--- src/rtl/conv_tx_arbiter.sv ---
// Arbitrates two word requesters onto one 32-to-8 serialiser. Sticky ownership is capped
// by a burst limit, and the converter is driven with enable, width code and byte index.
module conv_tx_arbiter #(
    parameter int MAX_BURST = 4
) (
    input  logic        CLK,
    input  logic        RESET_L,
    input  logic        REQ0_VALID,
    input  logic [31:0] REQ0_DATA,
    input  logic [1:0]  REQ0_PCLK,
    input  logic        REQ1_VALID,
    input  logic [31:0] REQ1_DATA,
    input  logic [1:0]  REQ1_PCLK,
    output logic        REQ0_READY,
    output logic        REQ1_READY,
    output logic [31:0] CONV_IN_DATA,
    output logic [1:0]  CONV_PCLK,
    output logic        CONV_ENB,
    output logic [1:0]  CONV_BIT,
    output logic        GRANT,
    output logic        BUSY,
    output logic        ERR
);
    localparam logic [3:0] BURST_LIM = 4'(MAX_BURST);

    typedef enum logic {IDLE = 1'b0, SEND = 1'b1} state_t;

    state_t      state, state_next;
    logic [3:0]  burst_cnt;
    logic [1:0]  last_bit;
    logic        arb_point;
    logic        owner_valid, other_valid;
    logic        win_any, win_sel, accept;
    logic [31:0] win_data;
    logic [1:0]  win_pclk;

    always_comb begin
        case (CONV_PCLK)
            2'b00:   last_bit = 2'd3;
            2'b01:   last_bit = 2'd1;
            default: last_bit = 2'd0;
        endcase
    end

    // State register together with the registered converter-side outputs
    always_ff @(posedge CLK or negedge RESET_L) begin
        if (!RESET_L) begin
            state        <= IDLE;
            CONV_IN_DATA <= 32'd0;
            CONV_PCLK    <= 2'd0;
            CONV_ENB     <= 1'b0;
            CONV_BIT     <= 2'd0;
            GRANT        <= 1'b0;
            BUSY         <= 1'b0;
            ERR          <= 1'b0;
            burst_cnt    <= 4'd0;
        end else begin
            state    <= state_next;
            CONV_ENB <= (state_next == SEND);
            BUSY     <= (state_next == SEND);
            ERR      <= accept && (win_pclk == 2'b11);
            if (accept) begin
                CONV_IN_DATA <= win_data;
                CONV_PCLK    <= win_pclk;
                GRANT        <= win_sel;
                CONV_BIT     <= 2'd0;
                if (win_sel != GRANT)
                    burst_cnt <= 4'd1;
                else if (burst_cnt != 4'hF)
                    burst_cnt <= burst_cnt + 4'd1;
            end else if (state == SEND && !arb_point) begin
                CONV_BIT <= CONV_BIT + 2'd1;
            end else begin
                CONV_BIT  <= 2'd0;
                burst_cnt <= 4'd0;
            end
        end
    end

    always_comb begin
        win_pclk   = win_sel ? REQ1_PCLK : REQ0_PCLK;
        win_data   = win_sel ? REQ1_DATA : REQ0_DATA;
        state_next = state;
        if (accept)
            state_next = (win_pclk == 2'b11) ? IDLE : SEND;
        else if (state == SEND && arb_point)
            state_next = IDLE;
    end

    // Reserved codes are accepted in IDLE so they still consume a burst slot
    always_comb begin
        arb_point   = (state == IDLE) || (CONV_BIT == last_bit);
        owner_valid = GRANT ? REQ1_VALID : REQ0_VALID;
        other_valid = GRANT ? REQ0_VALID : REQ1_VALID;
        win_any     = 1'b0;
        win_sel     = GRANT;
        if (owner_valid && (burst_cnt < BURST_LIM)) begin
            win_any = 1'b1;
        end else if (other_valid) begin
            win_any = 1'b1;
            win_sel = ~GRANT;
        end else if (owner_valid) begin
            win_any = 1'b1;
        end
        accept     = RESET_L && arb_point && win_any;
        REQ0_READY = accept && !win_sel;
        REQ1_READY = accept && win_sel;
    end
endmodule

--- config.mk ---
export PLATFORM = ihp-sg13g2
export DESIGN_NAME = conv_tx_arbiter
export DESIGN_NICKNAME = d
export VERILOG_FILES = /design/src/rtl/conv_tx_arbiter.sv
export SDC_FILE = /design/constraint.sdc
export NUM_CORES = 1
export LEC_CHECK = 0
export CAP_MARGIN = 20
export CELL_PAD_IN_SITES_DETAIL_PLACEMENT = 0
export CELL_PAD_IN_SITES_GLOBAL_PLACEMENT = 2
export CORE_ASPECT_RATIO = 0.9
export CORE_UTILIZATION = 44
export DETAILED_ROUTE_END_ITERATION = 16
export DONT_BUFFER_PORTS = 1
export MAX_ROUTING_LAYER = Metal4
export PLACE_DENSITY = 0.86
export SYNTH_ARGS = -nofsm -noshare
export SYNTH_HDL_FRONTEND = slang
export SYNTH_SLANG_ARGS = --single-unit
--- constraint.sdc ---
create_clock -name CLK -period 3.1 [get_ports CLK]
set_input_delay 0.31 -clock CLK [delete_from_list [all_inputs] [get_ports CLK]]
set_output_delay 0.31 -clock CLK [all_outputs]
set_load 0.01 [all_outputs]
Word-level counts from Yosys, hierarchy flattened
Cells that the tools add are included.
{ "word_totals": {"n_memories": 0, "mem_bits_rw": 0, "out_inout_bits": 42, "latch_bits": 0, "register_bits": 43, "romBits": 0, "wordCells": 52} }
{ "op_classes": {"div_mod_pow": 0, "eq_ne": 7, "magnitude_cmp": 1, "shift": 0, "addsub": 2, "mul": 0, "n_reduce_logical": 14, "bitwise": 2, "n_mux": 19} }
{ "op_table": {"columns": ["operator", "count"], "rows": [
  ["two-way mux 32 bit", 1],
  ["two-way mux 4 bit", 4],
  ["two-way mux 1 bit", 10],
  ["logical AND 1 bit", 8],
  ["two-way mux 2 bit", 3],
  ["adder 4 x 1 -> 4 bit, second input constant", 1],
  ["< comparator 4 x 3 -> 1 bit, second input constant", 1],
  ["inequality test 4 bit, second input constant", 1],
  ["one-hot mux 2 bit (2 select lines)", 1],
  ["inequality test 3 x 1 -> 1 bit, second input constant", 1],
  ["adder 2 x 1 -> 2 bit, second input constant", 1],
  ["equality test 2 x 1 -> 1 bit, second input constant", 1],
  ["equality test 2 bit", 1],
  ["equality test 2 bit, second input constant", 1],
  ["logical NOT 1 bit", 2],
  ["logical NOT 2 bit", 1],
  ["inequality test 2 bit, second input constant", 1],
  ["NOT 1 bit", 2],
  ["AND reduction 2 bit", 1],
  ["nonzero test 2 bit", 1],
  ["logical OR 1 bit", 1],
  ["inequality test 1 bit", 1]
]} }

Depth between registers and ports, before layout
Gate-level depths: netlist of the first run.
{ "logic_depth": {"word_depth": 8, "ltp_mapped": 7, "depth_no_buf": 5} }

Worst setup path after synthesis of the first run
No wires, ideal clock.
{ "synth_timing": {"kind": "flip-flop to output port", "startpoint": "register CONV_BIT[0]", "endpoint": "output port REQ1_READY", "t_arrival_ns": 0.811, "slack_ns": 1.979, "n_path_buf": 1, "stages_incl_launch_ff": 6, "required_ns": 2.790, "cell_sequence": "dfrbpq_1 -> nor2b_1 -> a22oi_1 -> a21oi_1 -> buf_4 -> and2_1"} }
{ "synth_between": {"elab_chain_cells": 5} }
{ "synth_lines": {"columns": ["item", "line", "rtl"], "rows": [
  ["start, declared", "19", "output logic [1:0] CONV_BIT,"],
  ["start signal, assigned", "72", "CONV_BIT <= CONV_BIT + 2'd1;"],
  ["equality test 2 bit", "92", "arb_point = (state == IDLE) || (CONV_BIT == last_bit);"],
  ["logical OR 1 bit", "92", null],
  ["logical AND 1 bit (2 in a row)", "105", "accept = RESET_L && arb_point && win_any;"],
  ["logical AND 1 bit", "107", "REQ1_READY = accept && win_sel;"],
  ["end, declared", "15", "output logic REQ1_READY,"]
]} }
No other way between the ends.

Final worst setup path of the first run
Ends and elaborated chain as after synthesis.

==> results.txt, run 1 <==
The run finished with clean final reports. Among the stages of the critical path, the cell type that occurs most often is buf_1. The clock latency at the later pin of the worst-skew pair is 0.23 ns.

The final non-filler cell total came out at 185. The cell area after placement is 3890 sq um. The layout filler cell count is 490.

The arrival time of data at the critical path endpoint came out at 1.60 ns. The critical path is of the reg -> out type. The initial utilization of the core area, before any placement, comes to 46.4%.

During placement, the flow inserted port buffers numbering 0. The sum of Metal3 wire segment lengths after detailed routing came out at 3510 microns. Setup repair after global routing left no endpoint under its margin. The clock net in this run drives a total of 43 sinks.

After layout, the minimum clock period comes to 1.91 ns. The total CTS buffers came out at 9. The detailed router put a total of 4340 microns of wire on Metal2. The die outline area is 17200 sq um. The number of max-fanout violations in the final report is 0. Signal routing reaches up to Metal4. For this design, the slowest cell found on the critical path is dfrbpq_1.

The max-slew violation total from the final report is 0. The detailed-route via count is 1282. The count of max-cap constraint violations came out at 0. The count of mapped cells out of synthesis came out at 169.

The final weighted congestion of routability-driven global placement is 0.754. The half-perimeter wire length after placement is 6570 microns. For this run, design rule violations remaining after detail routing come to 0.

The max-slew headroom at the worst pin is 90.4%. For this run, the leading register cell type out of synthesis is dfrbpq_1. After synthesis, flip-flops and latches occupy 51.8% of the total area. The worst setup skew after layout came out at 0.00578 ns. The register-to-register setup slack came out at 1.50 ns. The maximum clock path buffer count is 2. The total core area is 8760 sq um.

The maximum level of the CTS H-tree came out at 3. The leakage component of the power came out at 318 nW. The initial antenna violation count came out at 0. The required time of the critical path is 2.79 ns.

The logic depth of the worst register-to-register path is 7. The cell area after layout came out at 4050 sq um. The first detailed-routing pass ran for 4 iterations. The worst min-delay path category is in -> async. The global route total overflow is 0. The highest attainable clock frequency came out at 525 MHz. Setup violations remaining at the end of the flow were counted as 0.

The transition time of the tightest slew-check pin came out at 0.240 ns. Along the worst path, the maximum fanout reaches 7. Summing every instance area after synthesis gives 4070 sq um. The net count of the finished layout is 254. The routed design has 7910 microns of wire. Measured along the x axis, the die boundary spans 136 microns. Clock-pin slew was measured on the worst setup and hold paths at 0.04 ns. The count of yosys warnings during synthesis came out at 1. The count of pins on the block boundary is 114. Walking the worst path, the cells encountered are nor2b_1 -> a22oi_1 -> a21oi_1 -> buf_1 -> buf_1 -> and2_1.

The combined buffer and inverter count along the critical path came out at 2. The startpoint of the worst register-to-register path is GRANT. The die is 126 microns tall. For this run, the total global-route usage over all layers was measured as 8.86%. The sort of element at the end of the critical path is an output port.

The kind of cell with the highest combined delay along the critical path is buffers and inverters. The design received a total of 0 well taps at floorplan. The worst supply voltage drop on vdd is 3340 uV. The worst setup path is launched from a flop. Once placement completed, the tool counted placed cells totaling 171.

Entering global routing, the biggest net connects 46 pins. The detail route stage leaves a number of antenna-violating nets equal to 0. In this run the critical register-to-register path is captured at CONV_IN_DATA[17].

The tree is rooted in a buf_4. The number of unique standard cell types used by synthesis came out at 23. Once the clock tree was built, the resizer swapped 0 gates to a different size. The number of global-route vias before repair is 1456. The smallest hold slack is 0.182 ns. The power density over the cells came out at 501 nW/um^2. For this design, the CTS-stage hold fixing added 0 buffers. The synthesized area divided by synthesized cell count is 24.1 sq um. The area growth from synthesis to final layout came out at -0.357%.

The share of the core filled with cells is 46.2%. The antenna diode instance count is 0. The routed length on Metal4 came out at 70 microns. The biggest cell delay along the critical path is 0.26 ns.

The wire length of the first global-routing pass is 11600 microns. The final cycle utilization of the critical path is 61.5%. The synthesis-stage register bit count came out at 43.

The count of final hold-check violations is 0. The net count after synthesis came out at 241. The average wire per standard cell came out at 42.8 microns. The count of routing violations after the opening detailed-route iteration came out at 72. TritonCTS built the clock tree. The per-cell via count in the routed design came out at 6.93.

The placement row count came out at 23. The setup total negative slack came out at 0 ns. The ratio of cells with drive above 1 in the final layout is 6.49%. The number of setup buffers added after CTS is 0.
-- worst max-delay path by stage --
stage,cells after the start,startpoint,to,slack (ns)
CTS,6,CONV_BIT[0],REQ1_READY,1.15
detailed placement,6,CONV_BIT[0],REQ1_READY,1.40
global route,6,CONV_BIT[0],REQ1_READY,0.99
finish,6,CONV_BIT[0],REQ1_READY,1.19
floorplan,5,CONV_BIT[0],REQ1_READY,1.98
global placement,6,CONV_BIT[1],REQ1_READY,1.50
-- synthesized netlist by cell type, types with 3 or more instances --
cell / count / area, sq um
a22oi_1: 3 / 32.5
buf_16: 3 / 136
dfrbpq_1: 43 / 2110
buf_8: 4 / 94.3
mux2_1: 71 / 1290
nand2b_1: 5 / 45.4
nand2_1: 3 / 21.8
a21oi_1: 3 / 27.2
inv_1: 5 / 27.2
o21ai_1: 7 / 63.5
and2_1: 4 / 36.3
nor2_1: 5 / 36.3
-- cells in the final DEF (no fill, tap or decap), drive strengths merged --
master,instances
nor2,6
nand3,2
a21oi,3
nor2b,1
inv,10
a221oi,1
dfrbpq,43
nand2,5
and2,4
a22oi,3
mux2,71
xor2,1
and3,1
nand2b,5
o21ai,7
buf,20
a21o,1
xnor2,1
-- stage by stage --
stage | total power, mW | setup slack [ns]
6_report | 2.03 | 1.19
3_5_place_dp | 1.82 | 1.40
3_3_place_gp | 1.80 | 1.50
5_1_grt | 2.14 | 0.989
4_1_cts | 2.06 | 1.15
2_1_floorplan | 1.76 | 1.98
-- worst reg2reg max path: stages, from the launching register on --
cell and delay, ns:
dfrbpq_1 0.28, nand2_1 0.11, mux2_1 0.14, nand2_2 0.11
buf_1 0.24, buf_1 0.26, mux2_1 0.22, mux2_1 0.12
-- cell families (layout without fill, tap and decap cells) --
group                  Yosys count  count (layout)  synth area share [%]
flip-flops                      43              43                  51.8
buffers and inverters           14              30                  6.87
AO/OA/AOI/OAI                   15              15                  3.70
AND/OR/NAND/NOR                 24              24                  5.22
XOR/XNOR                         2               2                 0.714
multiplexers                    71              71                  31.7
-- cell type report --
cell class | count | area, sq um | share of cell area, %
inverters | 5 | 27.2 | 0.672
clock inverters | 5 | 27.2 | 0.672
clock buffers | 9 | 131 | 3.22
repair buffers | 11 | 79.8 | 1.97
multi-input cells | 112 | 1680 | 41.5
flip-flops and latches | 43 | 2110 | 52.0
-- layer usage --
layer | vias up | track usage, %
Metal1 | 663 | -
Metal2 | 602 | 16.4
Metal3 | 17 | 9.89
Metal4 | 0 | 0
Metal5 | - | -
-- registers in the layout, indices dropped and copies added (netlist names) --
register      cells
CONV_IN_DATA     32
state             1
GRANT             1
burst_cnt         4
ERR               1
CONV_PCLK         2
CONV_BIT          2
-- power by group --
| part | switching, mW | internal (mW) |
|---|---|---|
| clock network | 0.121 | 0.111 |
| registers | 0.198 | 1.11 |
| logic | 0.186 | 0.304 |
| total | 0.505 | 1.52 |
Power figures use the tool's default switching activity.
==> run 2: changes to the inputs <==
--- a/config.mk
+++ b/config.mk
@@ -9,11 +9,11 @@
 export CELL_PAD_IN_SITES_DETAIL_PLACEMENT = 0
 export CELL_PAD_IN_SITES_GLOBAL_PLACEMENT = 2
 export CORE_ASPECT_RATIO = 0.9
-export CORE_UTILIZATION = 44
+export CORE_UTILIZATION = 37
 export DETAILED_ROUTE_END_ITERATION = 16
 export DONT_BUFFER_PORTS = 1
 export MAX_ROUTING_LAYER = Metal4
-export PLACE_DENSITY = 0.86
+export PLACE_DENSITY = 0.77
 export SYNTH_ARGS = -nofsm -noshare
 export SYNTH_HDL_FRONTEND = slang
 export SYNTH_SLANG_ARGS = --single-unit
==> constraint.sdc (replaced) <==
create_clock -name CLK -period 1.63 [get_ports CLK]
set_input_delay 0.163 -clock CLK [delete_from_list [all_inputs] [get_ports CLK]]
set_output_delay 0.163 -clock CLK [all_outputs]
set_load 0.01 [all_outputs]
==> run 2 against run 1 <==
Via count grew 2.8%. Critical path depth shrank 1. Setup slack lost 0.97 ns. Core utilization shrank 6.9 points. Cell area grew 0.81%. Clock skew is essentially flat. Count of clock-buffer cells in the layout is the same. Non-clock buffer count grew 1. Register-to-register slack lost 1.2 ns. Worst hold slack lost 0.14 ns. Power grew 92%. Sequential power grew 90%. Largest power group unchanged. Highest routed layer unchanged.
==> results.txt, run 2 (synthesized netlist as in run 1, its figures left out) <==
The leakage component of the power came to 417 nW (was 318 nW). The cell with the largest stage delay on the worst path is dfrbpq_1 (unchanged). The clock tree from TritonCTS was built (unchanged). The biggest cell delay along the critical path is 0.26 ns (about the same).

The total CTS buffers was 9 (unchanged). The critical path class is reg -> out (unchanged). RSZ-0062 raised after global routing: no (unchanged). The initial antenna violation count is 0 (unchanged). The power consumption came out at 3.89 mW (was 2.03 mW). The half-perimeter wire length after placement is 6750 microns (was 6570 microns).

The number of global-route vias before repair came to 1425 (was 1456). The critical-path maximum fanout is 5 (was 7). The max-slew violation total from the final report is 0 (unchanged).

The initial core utilization is 39.1% (was 46.4%). The worst supply voltage drop on vdd came out at 3520 uV (was 3340 uV). The kind of cell adding the most delay to the critical path is compound AO/OA/AOI/OAI gates (was buffers and inverters).

The wire length of the first global-routing pass is 11800 microns (was 11600 microns). The total core area came out at 10400 sq um (was 8760 sq um). The die height is 134 microns (was 126 microns). The die outline area came to 19600 sq um (was 17200 sq um). Largest registers in the final layout: CONV_IN_DATA (32), burst_cnt (4) (unchanged).

The overall die width was 146 microns (was 136 microns). The per-cell via count in the routed design is 7.09 (was 6.93). The count of routing violations after the opening detailed-route iteration came out at 106 (was 72).

The setup total negative slack is 0 ns (unchanged). The ratio of cells with drive above 1 in the final layout came to 9.68% (was 6.49%). The placement row count was 25 (was 23). The switching power as a share of total power is 24.9% (about the same).

The total wirelength of the detailed-routed design is 8180 microns (was 7910 microns). The detailed-route via count is 1318 (was 1282). The element type at the critical path start is a flop (unchanged). The largest register by flop count was CONV_IN_DATA (unchanged). The count of nets after finishing came out at 255 (was 254).

The overall routing resource usage is 8.02% (was 8.86%). The average wire per standard cell is 44.0 microns (was 42.8 microns). Sequence of cells on the critical path: xor2_1 -> a22oi_1 -> a21oi_1 -> buf_1 -> and2_1 (was nor2b_1 -> a22oi_1 -> a21oi_1 -> buf_1 -> buf_1 -> and2_1).

The clock net sink count is 43 (unchanged). The number of max-fanout violations in the final report is 0 (unchanged). The clock latency at the later pin of the worst-skew pair came out at 0.23 ns (about the same). The clock share of power came to 11.4% (about the same). The part of the total power dissipated in combinational logic is 24.6% (was 24.2%).

The fraction of power consumed by sequential logic is 64.0% (was 64.4%). The antenna diode instance count came out at 0 (unchanged). The arrival time of data at the critical path endpoint is 1.24 ns (was 1.60 ns).

The switching component of the power came to 0.968 mW (was 0.505 mW). The number of routed nets with antenna violations is 0 (unchanged). The number of well taps is 0 (unchanged). The count of instances resized after the clock tree is built came out at 0 (unchanged). The register clock-pin slew on the reported worst setup and hold paths is 0.05 ns (was 0.04 ns). The maximum level of the CTS H-tree is 3 (unchanged). Status: finished, final reports clean (unchanged). The smallest hold slack is 0.0394 ns (was 0.182 ns).

The count of final hold-check violations came out at 0 (unchanged). The power density over the cells is 952 nW/um^2 (was 501 nW/um^2). The internal power component is 2.92 mW (was 1.52 mW).

The number of flip-flops in the largest register came out at 32 (unchanged). The root cell of the clock tree is buf_4 (unchanged). The worst min-delay path category is in -> async (unchanged).

The sort of element at the end of the critical path is an output port (unchanged). The max-slew headroom at the worst pin came out at 91.2% (was 90.4%). The worst setup skew after layout came out at 0.00554 ns (was 0.00578 ns). The global route total overflow came out at 0 (unchanged). The count of pins on the block boundary came out at 114 (unchanged). The required time of the critical path is 1.47 ns (was 2.79 ns). Commonest cells after routing, fill and taps aside: mux2_1 (71), dfrbpq_1 (43), inv_1 (10) (was mux2_1 (71), dfrbpq_1 (43), buf_1 (11)). The maximum number of pins on one net before global-route repair came out at 46 (unchanged). The number of setup buffers added after CTS was 0 (unchanged). The share of the core filled with cells is 39.3% (was 46.2%).

Timing would allow up to 713 MHz. The worst path needs 1.40 ns of the cycle, external delays included. The count of final setup violators is 0 (unchanged).

The count of max-cap constraint violations came out at 0 (unchanged). The transition time of the tightest slew-check pin is 0.220 ns (was 0.240 ns). The most common library cell in the layout ignoring fill and taps was mux2_1 (unchanged).

The area growth from synthesis to final layout came out at 0.446% (was -0.357%). The count of input and output buffers came to 0 (unchanged). The DRC violation count after routing came to 0 (unchanged). The final cycle utilization of the critical path is 86.0%. The number of optimization iterations in the first detailed-route pass is 4 (unchanged). The final weighted congestion of routability-driven global placement is 0.760 (was 0.754). The hold buffer count at CTS came out at 0 (unchanged). The combined buffer and inverter count along the critical path is 1 (was 2). The maximum clock path buffer count is 2 (unchanged).
==> run 2: cell count changes in the layout (fill, tap and decap cells not counted), sizes merged <==
cell  delta
buf      +1
==> run 2: per-layer routing <==
layer	track usage [%]	wire [microns]	vias up
Metal1	-	-	670
Metal2	15.2	4570	636
Metal3	8.63	3560	12
Metal4	0	56	0
Metal5	-	0	-
==> run 2: layout make-up <==
cell class / count / area (sq um)
clock buffer: 9 / 131
clock inverter: 5 / 27.2
fill: 616 / 6300
inverter: 5 / 27.2
multi-input combinational: 112 / 1680
sequential: 43 / 2110
timing repair buffer: 12 / 112
==> run 2: stage by stage <==
stage	instances	area, sq um	setup WS (ns)
floorplan	169	4070	0.575
global placement	172	3930	0.329
detailed placement	172	3930	0.269
CTS	186	4080	0.202
global route	186	4080	0.0958
finish	186	4080	0.228
==> run 2: power groups by stage <==
| stage | clock [mW] | combinational [mW] | sequential (mW) |
|---|---|---|---|
| finish | 0.444 | 0.957 | 2.49 |
| floorplan | 0 | 0.970 | 2.37 |
| global route | 0.496 | 1.05 | 2.55 |
| detailed placement | 0 | 0.968 | 2.52 |
| CTS | 0.458 | 0.966 | 2.51 |
| global placement | 0 | 0.911 | 2.52 |
==> run 2: path summary, 6_finish.rpt <==
kind | slack [ns] | to | depth (start not counted) | from
worst min register to register | 0.32 | burst_cnt[1] | 2 | burst_cnt[1]
worst max-delay path | 0.23 | REQ1_READY | 5 | CONV_BIT[1]
max in group asynchronous | 1.56 | CONV_IN_DATA[3] | 0 | RESET_L
worst min-delay path | 0.04 | CONV_IN_DATA[17] | 0 | RESET_L
min in group CLK | 0.14 | state | 2 | RESET_L
worst max register to register | 0.26 | CONV_IN_DATA[19] | 6 | CONV_BIT[1]
==> run 3: changes to the inputs <==
--- a/config.mk
+++ b/config.mk
@@ -5,11 +5,12 @@
 export SDC_FILE = /design/constraint.sdc
 export NUM_CORES = 1
 export LEC_CHECK = 0
+export ABC_AREA = 1
 export CAP_MARGIN = 20
 export CELL_PAD_IN_SITES_DETAIL_PLACEMENT = 0
 export CELL_PAD_IN_SITES_GLOBAL_PLACEMENT = 2
 export CORE_ASPECT_RATIO = 0.9
-export CORE_UTILIZATION = 37
+export CORE_UTILIZATION = 33
 export DETAILED_ROUTE_END_ITERATION = 16
 export DONT_BUFFER_PORTS = 1
 export MAX_ROUTING_LAYER = Metal4
==> run 3 against run 2 <==
Core utilization is 3.5 points lower. Setup slack worse by 0.015 ns. Sequential share of layout area is 2.1 points higher. Global-route usage hardly changed. Power is 9.2% lower. Sequential cell count stayed put. Die area is 2.7% higher. Critical path depth is 4 higher. Wire length is 2.6% higher. Synthesized cell count is 40% higher. Largest cell class unchanged.
==> results.txt, run 3 <==
The critical path class is reg -> out (unchanged). The maximum number of pins on one net before global-route repair is 45 (was 46). The critical-path maximum fanout came out at 8 (was 5).

The prevailing post-synth register cell is dfrbpq_1 (unchanged). The area fraction of the dominant cell type after synthesis is 56.0% (was 51.8%). The count of max-cap constraint violations came out at 0 (unchanged).

The highest attainable clock frequency came out at 706 MHz (was 713 MHz). The antenna diode instance count is 0 (unchanged). The leakage component of the power is 451 nW (was 417 nW). The count of routing violations after the opening detailed-route iteration is 86 (was 106).

The power consumption is 3.53 mW (was 3.89 mW). The synthesis-stage register bit count is 43 (unchanged). The parity-gate share of the synthesized area counting xor and xnor cells came out at 1.16% (was 0.714%). The switching component of the power came to 0.952 mW (was 0.968 mW).

The area fraction in compound gates after synthesis is 4.53% (was 3.70%). The area growth from synthesis to final layout is 4.63% (was 0.446%). The total wirelength of the detailed-routed design came out at 8400 microns (was 8180 microns). The number of max-fanout violations in the final report came out at 0 (unchanged). The detailed-route via count came out at 1601 (was 1318). The number of global-route vias before repair is 1716 (was 1425). The part of the total power dissipated in combinational logic is 19.9% (was 24.6%). The global route total overflow is 0 (unchanged). The share of the core filled with cells is 35.8% (was 39.3%). The synthesized area divided by synthesized cell count came to 15.9 sq um (was 24.1 sq um). The half-perimeter wire length after placement is 6540 microns (was 6750 microns). The overall routing resource usage was 8.04% (was 8.02%). The ratio of cells with drive above 1 in the final layout was 8.71% (was 9.68%). The final cycle utilization of the critical path is 87.0% (was 86.0%). The smallest hold slack came to 0.0332 ns (was 0.0394 ns). The total core area is 11000 sq um (was 10400 sq um). The final critical-path setup slack came out at 0.213 ns (was 0.228 ns). The number of optimization iterations in the first detailed-route pass is 4 (unchanged). The fraction of power consumed by sequential logic came out at 67.2% (was 64.0%). The register clock-pin slew on the reported worst setup and hold paths came to 0.05 ns (about the same). The element type at the critical path start is a flop (unchanged).

The cell area after placement is 3700 sq um (was 3930 sq um). The count of mapped cells out of synthesis came to 236 (was 169). Top post-synthesis cells by count: nand2_1 (105), dfrbpq_1 (43), nand3_1 (30) (was mux2_1 (71), dfrbpq_1 (43), o21ai_1 (7)).

The die outline area came out at 20100 sq um (was 19600 sq um). The required time of the critical path is 1.47 ns (about the same). The sort of element at the end of the critical path is an output port (unchanged).

Largest cells by area after synthesis: dfrbpq_1 (56%), nand2_1 (20%), nand3_1 (7.2%), buf_8 (3.8%), a22oi_1 (2.0%) (was dfrbpq_1 (52%), mux2_1 (32%), buf_16 (3.3%), buf_8 (2.3%), o21ai_1 (1.6%)). The critical register-to-register path endpoint is CONV_IN_DATA[6] (was CONV_IN_DATA[19]). The setup slack after placement came out at 0.105 ns (was 0.269 ns). The max-slew headroom at the worst pin is 89.3% (was 91.2%). The clock tree from TritonCTS was built (unchanged). The dominant combinational cell family by area after synthesis was simple AND/OR/NAND/NOR gates (was multiplexers). The clock latency at the later pin of the worst-skew pair came out at 0.23 ns (about the same). The final non-filler cell total came out at 264 (was 186). The number of placed instances, taps included is 241 (was 172). The initial core utilization was 34.2% (was 39.1%). The layout filler cell count is 733 (was 616). The net count after synthesis is 308 (was 241).

The arrival time of data at the critical path endpoint came out at 1.25 ns (was 1.24 ns). The count of input and output buffers is 0 (unchanged). The startpoint of the worst register-to-register path was CONV_PCLK[0] (was CONV_BIT[1]). The count of yosys warnings during synthesis came to 1 (unchanged). The area occupied by registers is 2110 sq um (about the same). The DRC violation count after routing is 0 (unchanged).

The count of nets after finishing came out at 333 (was 255). The per-cell via count in the routed design is 6.06 (was 7.09). The sequential-to-total area share from yosys stat is 56.0% (was 51.8%). The final weighted congestion of routability-driven global placement is 0.723 (was 0.760). The internal power component is 2.58 mW (was 2.92 mW). Largest registers in the final layout: CONV_IN_DATA (32), burst_cnt (4) (unchanged).

The transition time of the tightest slew-check pin is 0.268 ns (was 0.220 ns). The post-synthesis instance area came out at 3760 sq um (was 4070 sq um). The average wire per standard cell came to 31.8 microns (was 44.0 microns). The die height came out at 136 microns (was 134 microns). The count of final setup violators is 0 (unchanged). The worst supply voltage drop on vdd came out at 9640 uV (was 3520 uV).

The clock share of power came out at 12.9% (was 11.4%). The most common library cell in the layout ignoring fill and taps was nand2_1 (was mux2_1). The worst min-delay path category is in -> async (unchanged). The max-slew violation total from the final report came out at 0 (unchanged). The power density over the cells came out at 898 nW/um^2 (was 952 nW/um^2). The maximum clock path buffer count came out at 2 (unchanged).

The overall die width is 148 microns (was 146 microns). The total CTS buffers came out at 9 (unchanged). The register-to-register setup slack is 0.27 ns (was 0.26 ns). Status: finished, final reports clean (unchanged). The worst setup skew after layout is 0.00389 ns (was 0.00554 ns).

The count of pins on the block boundary is 114 (unchanged). The count of final hold-check violations is 0 (unchanged). The final critical-path required period came to 1.42 ns (was 1.40 ns). The number of well taps is 0 (unchanged).

The logic depth of the worst register-to-register path is 10 (was 6). The setup total negative slack is 0 ns (unchanged). The largest register by flop count is CONV_IN_DATA (unchanged). The switching power as a share of total power is 27.0% (was 24.9%). The most frequent cell after synthesis is nand2_1 (was mux2_1). The maximum level of the CTS H-tree came out at 3 (unchanged). The number of flip-flops in the largest register is 32 (unchanged). The post-synthesis simple-gate area fraction was 32.5% (was 5.22%). The cell accounting for the most synthesized area is dfrbpq_1 (unchanged). The number of routed nets with antenna violations is 0 (unchanged). The initial antenna violation count is 0 (unchanged). RSZ-0062 raised after global routing: no (unchanged). The wire length of the first global-routing pass came out at 12200 microns (was 11800 microns). The clock net sink count is 43 (unchanged).

The cell area after layout is 3930 sq um (was 4080 sq um). The area of the multi-input gates came to 1440 sq um (was 1680 sq um). The multiplexer share of the synthesized area came out at 0% (was 31.7%).

The number of unique standard cell types used by synthesis came to 20 (was 23). The root cell of the clock tree is buf_4 (unchanged). Commonest cells after routing, fill and taps aside: nand2_1 (105), dfrbpq_1 (41), nand3_1 (30) (was mux2_1 (71), dfrbpq_1 (43), inv_1 (10)). The placement row count came to 26 (was 25).
## run 3: kinds of logic after synthesis
logic type,count (synthesis)
AOI/OAI and AO/OA,17
DFF,43
and+or+nand+nor,156
buffers and inverters,17
xor gates and xnor gates,3
## run 3: layout make-up
type	count	share of cell area (%)
sequential	43	53.6
multi-input combinational	176	36.5
clock buffer	9	3.32
inverter	6	0.830
timing repair buffer	25	5.03
clock inverter	5	0.692
## run 3: power groups by stage
stage               logic (mW)  clock network, mW  registers [mW]
global route             0.817              0.533            2.44
global placement         0.659                  0            2.42
CTS                      0.681              0.484            2.40
floorplan                0.602                  0            2.30
finish                   0.701              0.456            2.37
detailed placement       0.685                  0            2.41
## run 3: critical path, stage by stage (launching register included)
cell,delay [ns]
dfrbpq_1,0.20
nor2_1,0.09
nand2_1,0.06
nand2_1,0.05
nand2_1,0.05
nand2_1,0.13
inv_1,0.09
nor2_2,0.07
buf_1,0.14
buf_4,0.15
## run 3: how the worst max path moves through the flow
stage	from	to	slack [ns]	cells past startpoint
6_report	burst_cnt[3]	REQ0_READY	0.21	9
2_1_floorplan	CONV_PCLK[1]	CONV_IN_DATA[28]	0.51	10
3_3_place_gp	CONV_PCLK[1]	CONV_IN_DATA[20]	0.20	9
4_1_cts	CONV_PCLK[1]	REQ0_READY	0.01	8
3_5_place_dp	CONV_PCLK[1]	CONV_IN_DATA[21]	0.11	10
5_1_grt	CONV_PCLK[1]	REQ0_READY	0.02	8
## run 3: timing repair
action | CTS | global route
hold buffers | 0 | 0
setup buffers | 0 | 9
endpoints found under the hold margin | 0 | 0
gates resized for setup | 0 | 5
setup endpoints to repair | 0 | 10
## run 3: layer usage
layer	GRT usage, %	up-vias	wire length, microns
Metal5	-	-	0
Metal4	0	0	81
Metal3	10.2	10	4180
Metal2	13.2	744	4140
Metal1	-	847	-
